## src/rtl/ap_ctrl_perf_monitor_pkg.sv

```systemverilog
// Shared types and helpers for the ap_ctrl performance monitor.
// Statistics travel at the widest supported width; each channel saturates at its own CNT_W.
package ap_mon_pkg;
  localparam int STAT_W     = 32;
  localparam int OUTS_W_MAX = 16;

  typedef enum logic [1:0] {
    ST_IDLE  = 2'd0,
    ST_BUSY  = 2'd1,
    ST_DRAIN = 2'd2
  } ch_state_e;

  typedef struct packed {
    logic [STAT_W-1:0]     txn_count;
    logic [STAT_W-1:0]     last_lat;
    logic [STAT_W-1:0]     max_lat;
    logic [STAT_W-1:0]     stall_cycles;
    logic [OUTS_W_MAX-1:0] outstanding;
    ch_state_e             state;
    logic                  err;
  } ch_stats_t;

  function automatic logic [STAT_W-1:0] cnt_max(input int w);
    return {STAT_W{1'b1}} >> (STAT_W - w);
  endfunction

  function automatic logic [STAT_W-1:0] sat_inc(input logic [STAT_W-1:0] val,
                                                input logic [STAT_W-1:0] lim);
    return (val >= lim) ? val : val + STAT_W'(1);
  endfunction
endpackage

```

## src/rtl/ap_ctrl_perf_monitor_if.sv

```systemverilog
// Observed ap_ctrl_chain handshakes plus the statistics read port of the monitor.
interface ap_ctrl_perf_monitor_if #(
  parameter int NUM_CH = 4,
  parameter int CNT_W  = 32,
  parameter int OUT_W  = 4
);
  localparam int SEL_W = (NUM_CH > 1) ? $clog2(NUM_CH) : 1;

  logic              finish;
  logic [NUM_CH-1:0] mon_ap_start;
  logic [NUM_CH-1:0] mon_ap_ready;
  logic [NUM_CH-1:0] mon_ap_done;
  logic [NUM_CH-1:0] mon_ap_continue;
  logic              rd_en;
  logic [SEL_W-1:0]  rd_sel;
  logic              rd_valid;
  logic [CNT_W-1:0]  rd_txn_count;
  logic [CNT_W-1:0]  rd_last_lat;
  logic [CNT_W-1:0]  rd_max_lat;
  logic [CNT_W-1:0]  rd_stall_cycles;
  logic [OUT_W-1:0]  rd_outstanding;
  logic [1:0]        rd_state;
  logic [NUM_CH-1:0] err_flags;
  logic              all_idle;
  logic              frozen;

  modport master (
    output finish, mon_ap_start, mon_ap_ready, mon_ap_done, mon_ap_continue, rd_en, rd_sel,
    input  rd_valid, rd_txn_count, rd_last_lat, rd_max_lat, rd_stall_cycles,
           rd_outstanding, rd_state, err_flags, all_idle, frozen
  );

  modport slave (
    input  finish, mon_ap_start, mon_ap_ready, mon_ap_done, mon_ap_continue, rd_en, rd_sel,
    output rd_valid, rd_txn_count, rd_last_lat, rd_max_lat, rd_stall_cycles,
           rd_outstanding, rd_state, err_flags, all_idle, frozen
  );
endinterface

```

## src/rtl/ap_ctrl_perf_monitor_ch_monitor.sv

```systemverilog
// One channel: outstanding count, latency timer, saturating statistics and the IDLE/BUSY/DRAIN FSM.
import ap_mon_pkg::*;

module ap_ctrl_ch_monitor #(
  parameter int CNT_W = 32,
  parameter int OUT_W = 4
) (
  input  logic      i_clk,
  input  logic      i_rst,
  input  logic      i_freeze,
  input  logic      i_start,
  input  logic      i_ready,
  input  logic      i_done,
  input  logic      i_continue,
  output ch_stats_t o_stats
);
  localparam logic [STAT_W-1:0] CNT_MAX  = cnt_max(CNT_W);
  localparam logic [OUT_W-1:0]  OUTS_MAX = '1;

  ch_state_e          r_state;
  logic [OUT_W-1:0]   r_outs;
  logic [STAT_W-1:0]  r_lat, r_txn, r_last, r_max, r_stall;
  logic               r_err;

  logic               w_s, w_d, w_stall, w_d_ok, w_err;
  logic [OUT_W-1:0]   w_outs_nxt;
  logic [STAT_W-1:0]  w_lat_meas;

  always_comb begin
    w_s        = i_start & i_ready;
    w_d        = i_done & i_continue;
    w_stall    = i_done & ~i_continue;
    w_d_ok     = w_d & ((r_outs != '0) | w_s);
    // a start and done on the same edge with nothing in flight took zero cycles
    w_lat_meas = (r_outs == '0) ? '0 : r_lat;
    w_outs_nxt = r_outs;
    w_err      = 1'b0;
    if (w_s && !w_d) begin
      if (r_outs == OUTS_MAX) w_err = 1'b1;
      else                    w_outs_nxt = r_outs + OUT_W'(1);
    end else if (w_d && !w_s) begin
      if (r_outs == '0) w_err = 1'b1;
      else              w_outs_nxt = r_outs - OUT_W'(1);
    end
  end

  always_ff @(posedge i_clk or posedge i_rst) begin
    if (i_rst) begin
      r_state <= ST_IDLE;
      r_outs  <= '0;
      r_lat   <= '0;
      r_txn   <= '0;
      r_last  <= '0;
      r_max   <= '0;
      r_stall <= '0;
      r_err   <= 1'b0;
    end else if (!i_freeze) begin
      r_outs <= w_outs_nxt;
      r_err  <= r_err | w_err;
      if (w_stall) r_stall <= sat_inc(r_stall, CNT_MAX);
      if (w_d_ok) begin
        r_txn  <= sat_inc(r_txn, CNT_MAX);
        r_last <= w_lat_meas;
        if (w_lat_meas > r_max) r_max <= w_lat_meas;
      end
      if ((w_s && r_outs == '0) || (w_d_ok && w_outs_nxt != '0)) r_lat <= STAT_W'(1);
      else if (r_outs != '0)                                    r_lat <= sat_inc(r_lat, CNT_MAX);
      case (r_state)
        ST_IDLE:  if (w_outs_nxt != '0) r_state <= ST_BUSY;
        ST_BUSY:  if (w_outs_nxt == '0) r_state <= ST_IDLE;
                  else if (w_stall)     r_state <= ST_DRAIN;
        ST_DRAIN: if (w_outs_nxt == '0) r_state <= ST_IDLE;
                  else if (w_d)         r_state <= ST_BUSY;
        default:  r_state <= ST_IDLE;
      endcase
    end
  end

  always_comb begin
    o_stats              = '0;
    o_stats.txn_count    = r_txn;
    o_stats.last_lat     = r_last;
    o_stats.max_lat      = r_max;
    o_stats.stall_cycles = r_stall;
    o_stats.outstanding  = OUTS_W_MAX'(r_outs);
    o_stats.state        = r_state;
    o_stats.err          = r_err;
  end
endmodule

```

## src/rtl/ap_ctrl_perf_monitor.sv

```systemverilog
// Passive multi-channel ap_ctrl_chain monitor: per-channel stats, sticky freeze and registered read port.
import ap_mon_pkg::*;

module ap_ctrl_perf_monitor #(
  parameter int NUM_CH = 4,
  parameter int CNT_W  = 32,
  parameter int OUT_W  = 4
) (
  input  logic                  clock,
  input  logic                  reset,
  ap_ctrl_perf_monitor_if.slave bus
);
  localparam int SEL_W = (NUM_CH > 1) ? $clog2(NUM_CH) : 1;

  ch_stats_t         w_stats [NUM_CH];
  ch_stats_t         w_sel;
  logic [NUM_CH-1:0] w_idle, w_err;

  logic              r_frozen, r_rd_valid, r_all_idle;
  logic [CNT_W-1:0]  r_rd_txn, r_rd_last, r_rd_max, r_rd_stall;
  logic [OUT_W-1:0]  r_rd_outs;
  logic [1:0]        r_rd_state;

  for (genvar g = 0; g < NUM_CH; g++) begin : g_ch
    ap_ctrl_ch_monitor #(.CNT_W(CNT_W), .OUT_W(OUT_W)) u_ch (
      .i_clk      (clock),
      .i_rst      (reset),
      .i_freeze   (r_frozen),
      .i_start    (bus.mon_ap_start[g]),
      .i_ready    (bus.mon_ap_ready[g]),
      .i_done     (bus.mon_ap_done[g]),
      .i_continue (bus.mon_ap_continue[g]),
      .o_stats    (w_stats[g])
    );
    assign w_idle[g] = (w_stats[g].state == ST_IDLE);
    assign w_err[g]  = w_stats[g].err;
  end

  // unmatched selects fall through to the all-zero default
  always_comb begin
    w_sel = '0;
    for (int i = 0; i < NUM_CH; i++)
      if (bus.rd_sel == SEL_W'(i)) w_sel = w_stats[i];
  end

  always_ff @(posedge clock or posedge reset) begin
    if (reset) begin
      r_frozen   <= 1'b0;
      r_rd_valid <= 1'b0;
      r_all_idle <= 1'b1;
      r_rd_txn   <= '0;
      r_rd_last  <= '0;
      r_rd_max   <= '0;
      r_rd_stall <= '0;
      r_rd_outs  <= '0;
      r_rd_state <= '0;
    end else begin
      if (bus.finish) r_frozen <= 1'b1;
      r_rd_valid <= bus.rd_en;
      r_all_idle <= &w_idle;
      if (bus.rd_en) begin
        r_rd_txn   <= w_sel.txn_count[CNT_W-1:0];
        r_rd_last  <= w_sel.last_lat[CNT_W-1:0];
        r_rd_max   <= w_sel.max_lat[CNT_W-1:0];
        r_rd_stall <= w_sel.stall_cycles[CNT_W-1:0];
        r_rd_outs  <= w_sel.outstanding[OUT_W-1:0];
        r_rd_state <= w_sel.state;
      end
    end
  end

  assign bus.rd_valid        = r_rd_valid;
  assign bus.rd_txn_count    = r_rd_txn;
  assign bus.rd_last_lat     = r_rd_last;
  assign bus.rd_max_lat      = r_rd_max;
  assign bus.rd_stall_cycles = r_rd_stall;
  assign bus.rd_outstanding  = r_rd_outs;
  assign bus.rd_state        = r_rd_state;
  assign bus.err_flags       = w_err;
  assign bus.all_idle        = r_all_idle;
  assign bus.frozen          = r_frozen;
endmodule

```

## src/flat_wrapper.sv

```systemverilog
// flat-port wrapper written by rule: the top's interface ports become plain ports
module ap_ctrl_perf_monitor_flat 
#(
  parameter int NUM_CH = 4,
  parameter int CNT_W  = 32,
  parameter int OUT_W  = 4
)
  (clock, reset, bus_finish, bus_mon_ap_start, bus_mon_ap_ready, bus_mon_ap_done, bus_mon_ap_continue, bus_rd_en, bus_rd_sel, bus_rd_valid, bus_rd_txn_count, bus_rd_last_lat, bus_rd_max_lat, bus_rd_stall_cycles, bus_rd_outstanding, bus_rd_state, bus_err_flags, bus_all_idle, bus_frozen);
  ap_ctrl_perf_monitor_if #(.NUM_CH(NUM_CH), .CNT_W(CNT_W), .OUT_W(OUT_W)) bus_i ();
  input  logic clock;
  input  logic reset;
  input wire logic [$bits(bus_i.finish)-1:0] bus_finish;
  input wire logic [$bits(bus_i.mon_ap_start)-1:0] bus_mon_ap_start;
  input wire logic [$bits(bus_i.mon_ap_ready)-1:0] bus_mon_ap_ready;
  input wire logic [$bits(bus_i.mon_ap_done)-1:0] bus_mon_ap_done;
  input wire logic [$bits(bus_i.mon_ap_continue)-1:0] bus_mon_ap_continue;
  input wire logic [$bits(bus_i.rd_en)-1:0] bus_rd_en;
  input wire logic [$bits(bus_i.rd_sel)-1:0] bus_rd_sel;
  output wire logic [$bits(bus_i.rd_valid)-1:0] bus_rd_valid;
  output wire logic [$bits(bus_i.rd_txn_count)-1:0] bus_rd_txn_count;
  output wire logic [$bits(bus_i.rd_last_lat)-1:0] bus_rd_last_lat;
  output wire logic [$bits(bus_i.rd_max_lat)-1:0] bus_rd_max_lat;
  output wire logic [$bits(bus_i.rd_stall_cycles)-1:0] bus_rd_stall_cycles;
  output wire logic [$bits(bus_i.rd_outstanding)-1:0] bus_rd_outstanding;
  output wire logic [$bits(bus_i.rd_state)-1:0] bus_rd_state;
  output wire logic [$bits(bus_i.err_flags)-1:0] bus_err_flags;
  output wire logic [$bits(bus_i.all_idle)-1:0] bus_all_idle;
  output wire logic [$bits(bus_i.frozen)-1:0] bus_frozen;
  assign bus_i.finish = bus_finish;
  assign bus_i.mon_ap_start = bus_mon_ap_start;
  assign bus_i.mon_ap_ready = bus_mon_ap_ready;
  assign bus_i.mon_ap_done = bus_mon_ap_done;
  assign bus_i.mon_ap_continue = bus_mon_ap_continue;
  assign bus_i.rd_en = bus_rd_en;
  assign bus_i.rd_sel = bus_rd_sel;
  assign bus_rd_valid = bus_i.rd_valid;
  assign bus_rd_txn_count = bus_i.rd_txn_count;
  assign bus_rd_last_lat = bus_i.rd_last_lat;
  assign bus_rd_max_lat = bus_i.rd_max_lat;
  assign bus_rd_stall_cycles = bus_i.rd_stall_cycles;
  assign bus_rd_outstanding = bus_i.rd_outstanding;
  assign bus_rd_state = bus_i.rd_state;
  assign bus_err_flags = bus_i.err_flags;
  assign bus_all_idle = bus_i.all_idle;
  assign bus_frozen = bus_i.frozen;
  ap_ctrl_perf_monitor #(.NUM_CH(NUM_CH), .CNT_W(CNT_W), .OUT_W(OUT_W)) u_core (.clock(clock), .reset(reset), .bus(bus_i));
endmodule
```

## config.mk

```make
export PLATFORM = asap7
export DESIGN_NAME = ap_ctrl_perf_monitor_flat
export DESIGN_NICKNAME = d
export VERILOG_FILES = /design/src/rtl/ap_ctrl_perf_monitor_pkg.sv /design/src/rtl/ap_ctrl_perf_monitor_if.sv /design/src/rtl/ap_ctrl_perf_monitor_ch_monitor.sv /design/src/rtl/ap_ctrl_perf_monitor.sv /design/src/flat_wrapper.sv
export SDC_FILE = /design/constraint.sdc
export NUM_CORES = 2
export LEC_CHECK = 0
export BUFFER_PORTS_ARGS = -buffer_cell BUFx2_ASAP7_75t_R
export CAP_MARGIN = 20
export CORE_AREA = 2 2 44 44.2
export CORNER = BC
export CTS_BUF_LIST = BUFx16f_ASAP7_75t_R
export CTS_CLUSTER_DIAMETER = 40
export DETAILED_ROUTE_END_ITERATION = 10
export DIE_AREA = 0 0 46 46.2
export PLACE_DENSITY = 0.61
export SLEW_MARGIN = 40
export SYNTH_ARGS = -nofsm -noshare
export SYNTH_HDL_FRONTEND = slang
export SYNTH_SLANG_ARGS = --single-unit
```

## constraint.sdc

```tcl
# times in ps, capacitances in fF
create_clock -name clock -period 3880 [get_ports clock]
set_input_delay 194 -clock clock [delete_from_list [all_inputs] [get_ports clock]]
set_output_delay 194 -clock clock [all_outputs]
set_load 2 [all_outputs]
```

# == Word level (Yosys, flattened, before mapping) ==
# Cells that the tools add are included.
# word_totals
word_cells,299
in_bits,22
regBits,805
# op_classes
magnitude_cmp,16
reduce_logical,78
muxes,76
addsub,20
bitwise,37
n_eq_ne,31
# op_table
op,count
147-bit 2-to-1 mux,4
32-bit 2-to-1 mux,16
32-bit by 1-bit adder with 32-bit output (second input constant),12
32-bit >= comparator (second input constant),12
32-bit greater-than comparator,4
4-bit 2-to-1 mux,16
3-bit AND reduction,16
2-bit 2-to-1 mux,20
4-bit logical NOT,8
4-bit nonzero test,8
3-bit != test (second input constant),8
2-bit one-hot mux with 3 select lines,4
4-bit AND reduction,5
4-bit by 1-bit adder with 4-bit output (second input constant),4
1-bit bitwise AND,16
4-bit equality test (second input constant),4
1-bit logical AND,16
1-bit 2-to-1 mux,16
2-bit != test (second input constant),8
4-bit by 1-bit subtractor with 4-bit output (second input constant),4
1-bit NOT,13
2-bit equality test (second input constant),6
2-bit by 1-bit equality test with 1-bit output (second input constant),5
2-bit logical NOT,5
other kinds (5),28

# == Logic depth before layout (Yosys ltp) ==
# depth
depth_word,10
mapped_depth,15

# == Modules after synthesis ==
# Synthesis repeated with hierarchy kept, for this count alone.
# unflattened
cells_unflattened,5400
hier_area_um2,745.519
# by_module_without_submodules
module,instances,cells_each,area_each_um2,seq_area_each_um2
ap_ctrl_ch_monitor at u_core.g_ch[0].u_ch ...,3,1085,151.647,63.306
ap_ctrl_ch_monitor at u_core.g_ch[3].u_ch,1,1085,150.772,63.306
ap_ctrl_perf_monitor,1,1060,139.808,51.934

# == Worst setup path after synthesis ==
# No wires, ideal clock.
# synth_path
kind,input port to flip-flop
startpoint,input port bus_mon_ap_start[2]
endpoint,register u_core.g_ch[2].u_ch.r_txn[31]
cell_stages,9
required_ps,3864.7
setup_ps,15.3
path_slack_ps,3428.6
arrival_time_ps,436.1
n_path_buf,0
cell_sequence,NAND2x1 AO21x1 OR4x1 OR2x2 OR4x1 OR3x1 OR4x1 OR5x1 NAND2x1
# synth_via
elab_chain_cells,4
# synth_rtl
item,line_no,source
start: declaration,flat_wrapper.sv:13,input wire logic [$bits(bus_i.mon_ap_start)-1:0] bus_mon_ap_start;
1-bit bitwise AND,ap_ctrl_perf_monitor_ch_monitor.sv:30,w_s = i_start & i_ready;
1-bit bitwise OR,ap_ctrl_perf_monitor_ch_monitor.sv:33,w_d_ok = w_d & ((r_outs != '0) | w_s);
1-bit bitwise AND,ap_ctrl_perf_monitor_ch_monitor.sv:33,
3-bit AND reduction (no source line),--,
end signal: assignment,ap_ctrl_perf_monitor_ch_monitor.sv:62,"r_txn <= sat_inc(r_txn, CNT_MAX);"
end: declaration,ap_ctrl_perf_monitor_ch_monitor.sv:22,"logic [STAT_W-1:0] r_lat, r_txn, r_last, r_max, r_stall;"
# No other way between the ends.
# A chain may end at the register's enable or synchronous reset.

# == Final worst setup path ==
# layout_path
startpoint,register u_core.g_ch[1].u_ch.r_outs[0]
endpoint,register u_core.g_ch[1].u_ch.r_max[27]
# layout_via
elab_chain_cells,4
elab_cells_between_ends,7
# layout_rtl
item,line_no,source
start: declaration,ap_ctrl_perf_monitor_ch_monitor.sv:21,logic [OUT_W-1:0] r_outs;
start signal: assignment,ap_ctrl_perf_monitor_ch_monitor.sv:58,r_outs <= w_outs_nxt;
4-bit logical NOT or 4-bit nonzero test (tied branches),"ap_ctrl_perf_monitor_ch_monitor.sv:35, ap_ctrl_perf_monitor_ch_monitor.sv:33",
32-bit 2-to-1 mux or 1-bit bitwise OR (tied branches),"ap_ctrl_perf_monitor_ch_monitor.sv:35, ap_ctrl_perf_monitor_ch_monitor.sv:33",
32-bit greater-than comparator or 1-bit bitwise AND (tied branches),"ap_ctrl_perf_monitor_ch_monitor.sv:64, ap_ctrl_perf_monitor_ch_monitor.sv:33",
3-bit AND reduction (no source line),--,
end signal: assignment,ap_ctrl_perf_monitor_ch_monitor.sv:64,if (w_lat_meas > r_max) r_max <= w_lat_meas;
end: declaration,ap_ctrl_perf_monitor_ch_monitor.sv:22,
# Several ways; a longest one is shown, not always the timed one.

==> flow_metrics.env <==
export IMPL_fp_row_count=155
export IMPL_power_frac_seq=0.446
export IMPL_peakVddDrop_v=0.000561
export IMPL_cts_tree="done"
export IMPL_power_density_nw_per_um2=835
export IMPL_vias=50900
export IMPL_p_int_uw=432
export IMPL_power_switching_uw=206
export IMPL_synth_ff_type="DFFASRHQNx1"
export IMPL_drive_gt1_frac=0.269
export IMPL_crit_type="register to register"
export IMPL_worst_clock_skew_ps=11.1
export IMPL_fin_area_um2=764
export IMPL_dr_max_layer_used="M6"
export IMPL_die_h_um=46.2
export IMPL_path_clk_slew_ps=14
export IMPL_yosysMostFrequentCell="DFFASRHQNx1"
export IMPL_rsz0062_at_grt="no"
export IMPL_r2r_slack_ps=3330
export IMPL_wl_m2_um=6840
export IMPL_place_gp_congestion=0.604
export IMPL_dpl_hpwl_um=13000
export IMPL_route_m4_wl_um=1860
export IMPL_slew_violations=0
export IMPL_port_buffers=162
export IMPL_ant_nets=0
export IMPL_fin_crit_sh=0.142
export IMPL_dr_pass1_iters=5
export IMPL_worst_pin_slew_ps=189
export IMPL_core_um2=1750
export IMPL_first_global_vias=42600
export IMPL_async_reset_ff_frac=1.00
export IMPL_nNetsFinal=5743
export IMPL_drc_errors=0
export IMPL_fin_crit_ps=550
export IMPL_yosys_warnings=1
export IMPL_cellLeakagePower_uw=0.429
export IMPL_routed_wl_um=18100
export IMPL_end_kind="register"
export IMPL_cpPeakStageDelay_ps=89
export IMPL_swShare=0.323
export IMPL_cp_max_fo=54
export IMPL_die_w_um=46
export IMPL_post_place_ws_ps=3243
export IMPL_dieArea_um2=2130
export IMPL_boundaryPins=163
export IMPL_hold_viol=0
export IMPL_cts_root_buf="BUFx16f"
export IMPL_wl_m3_um=8970
export IMPL_fmax_mhz=1820
export IMPL_crit_family="simple AND/OR/NAND/NOR gates"
export IMPL_ys_ff_latch=805
export IMPL_slowest_stage="AO22x1"
export IMPL_cp_start_kind="register"
export IMPL_synthDistinctLibCells=42
export IMPL_yosysSeqAreaShare=0.435
export IMPL_maxCapViolCount=0
export IMPL_holdCritPathClass="register to register"
export IMPL_grt_max_degree=130
export IMPL_syn_inst=5000
export IMPL_grt_pass1_wl_um=26300
export IMPL_start_util=0.400
export IMPL_yosysTopAreaCell="DFFASRHQNx1"
export IMPL_syn2layout_area_growth_pct=8.84
export IMPL_path_cells="AND4x2, BUFx3, NOR2x1, AO32x1, OR3x1, OR4x1, AOI211x1, AO22x1, AND3x1, AO21x1"
export IMPL_diodes=0
export IMPL_synth_area_leaders="DFFASRHQNx1 43%, AO21x1 5.4%, OA21x2 4.7%"
export IMPL_cts_buffers=46
export IMPL_cp_data_required_time_ps=3934
export IMPL_htree_levels=2
export IMPL_clockBufferDepth=3
export IMPL_viasPerCell=8.28
export IMPL_placed_area_um2=741
export IMPL_fin_ws_ps=3330
export IMPL_clock_sinks=805
export IMPL_cts_setup_buffers=0
export IMPL_pwr_share_clk=0.371
export IMPL_drtIter0Drc=1381
export IMPL_insertion_delay_ps=77
export IMPL_slew_limit_headroom=0.409
export IMPL_wire_per_inst_um=2.95
export IMPL_avgSynthCellArea_um2=0.140
export IMPL_power_uw=638
export IMPL_pwr_share_comb=0.183
export IMPL_crit_buf_inv=1
export IMPL_gr_total_overflow=0
export IMPL_fill_cells=8677
export IMPL_setup_viol=0
export IMPL_synth_area_um2=702
export IMPL_synth_common_cells="805 x DFFASRHQNx1, 499 x INVx1, 431 x AO21x1"
export IMPL_cts_hold_buf=0
export IMPL_outcome="finished, final reports clean"
export IMPL_yosysTopAreaCellShare=0.435
export IMPL_fin_setup_tns_ps=0
export IMPL_grt_usage=0.0977
export IMPL_worstPathArrival_ps=604
export IMPL_cts_resized=0
-- per-stage QoR --
step | cells | utilization | hold WS, ps
2_1_floorplan | 5804 | - | 36.2
3_3_place_gp | 6028 | 0.421 | 37.5
3_5_place_dp | 6043 | 0.422 | 38.0
4_1_cts | 6127 | 0.433 | 38.2
5_1_grt | 6145 | 0.436 | 38.7
6_report | 6145 | 0.436 | 38.1
-- sequential cells by signal (all words and copies together) (netlist names), 2 cells and up --
signal and cells:
u_core.g_ch.u_ch.r_outs 16, u_core.g_ch.u_ch.r_lat 128, u_core.g_ch.u_ch.r_state 8, u_core.bus.rd_max_lat 32, u_core.bus.rd_outstanding 4, u_core.bus.rd_stall_cycles 32, u_core.bus.rd_state 2, u_core.bus.rd_txn_count 32
u_core.g_ch.u_ch.r_max 128, u_core.g_ch.u_ch.r_last 128, u_core.bus.rd_last_lat 32, u_core.g_ch.u_ch.r_txn 128, u_core.g_ch.u_ch.r_err 4, u_core.g_ch.u_ch.r_stall 128
-- routing by layer --
layer | track usage | vias up
M7 | 0 | -
M6 | 0 | 0
M5 | 0.0158 | 2
M4 | 0.0221 | 256
M3 | 0.199 | 3228
M2 | 0.239 | 29500
M1 | - | 17900
-- placed cells by master (no fill, tap or decap), types with 10 or more instances in the layout --
cell / count
OA22x2: 15
OR3x1: 370
NAND2x1: 336
DFFASRHQNx1: 805
AO21x1: 430
INVx1: 499
AO222x2: 31
XOR2x2: 136
AOI22x1: 22
NOR2x1: 225
OA211x2: 229
XNOR2x2: 72
BUFx2: 160
BUFx6f: 24
NAND3x1: 10
AND2x2: 220
BUFx3: 22
NOR3x1: 12
AO22x1: 34
AND4x1: 30
TIEHIx1: 805
AO221x1: 13
OR5x1: 45
OA222x2: 27
OAI22x1: 24
OAI21x1: 215
OA21x2: 324
AND3x1: 69
OR2x2: 149
INVx2: 18
OR4x1: 138
AOI211x1: 12
AO32x1: 40
BUFx16f: 63
AOI21x1: 61
-- kinds of logic after synthesis --
kind of cell / Yosys count / synth area share
DFF: 805 / 0.435
AOI/OAI and AO/OA: 1501 / 0.238
other: 1 / 0.0000623
adders and majority gates: 8 / 0.00149
buffers and inverters: 858 / 0.0688
xor gates and xnor gates: 208 / 0.0475
and+or+nand+nor: 1619 / 0.210
-- power by group through the flow --
stage	clock network, uW	registers [uW]	logic, uW
2_1_floorplan	0	303	101
3_3_place_gp	0	290	114
3_5_place_dp	0	290	115
4_1_cts	239	285	115
5_1_grt	248	285	122
6_report	237	284	117
-- worst paths after layout --
path                                                start                              to  depth (start not counted)
max                         u_core.g_ch[1].u_ch.r_outs[0]   u_core.g_ch[1].u_ch.r_max[27]                         10
min                        u_core.g_ch[2].u_ch.r_last[25]  u_core.g_ch[2].u_ch.r_last[25]                          1
max reg2reg                 u_core.g_ch[1].u_ch.r_outs[0]   u_core.g_ch[1].u_ch.r_max[27]                         10
min reg2reg                u_core.g_ch[2].u_ch.r_last[25]  u_core.g_ch[2].u_ch.r_last[25]                          1
max in group asynchronous                           reset   u_core.g_ch[1].u_ch.r_max[22]                          6
min in group asynchronous                           reset  u_core.g_ch[3].u_ch.r_stall[9]                          2
-- cell type report --
cell class                 count  area [um^2]  area share
multi-input combinational   3336          349       0.456
sequential                   805          305       0.399
tie                          805         35.2      0.0461
timing repair buffer         228         23.6      0.0308
inverter                     499         21.9      0.0287
clock buffer                  47         15.1      0.0197
tap                          388         11.3      0.0148
clock inverter                37         3.22     0.00422
No activity file was read; power rests on OpenSTA's default activity.
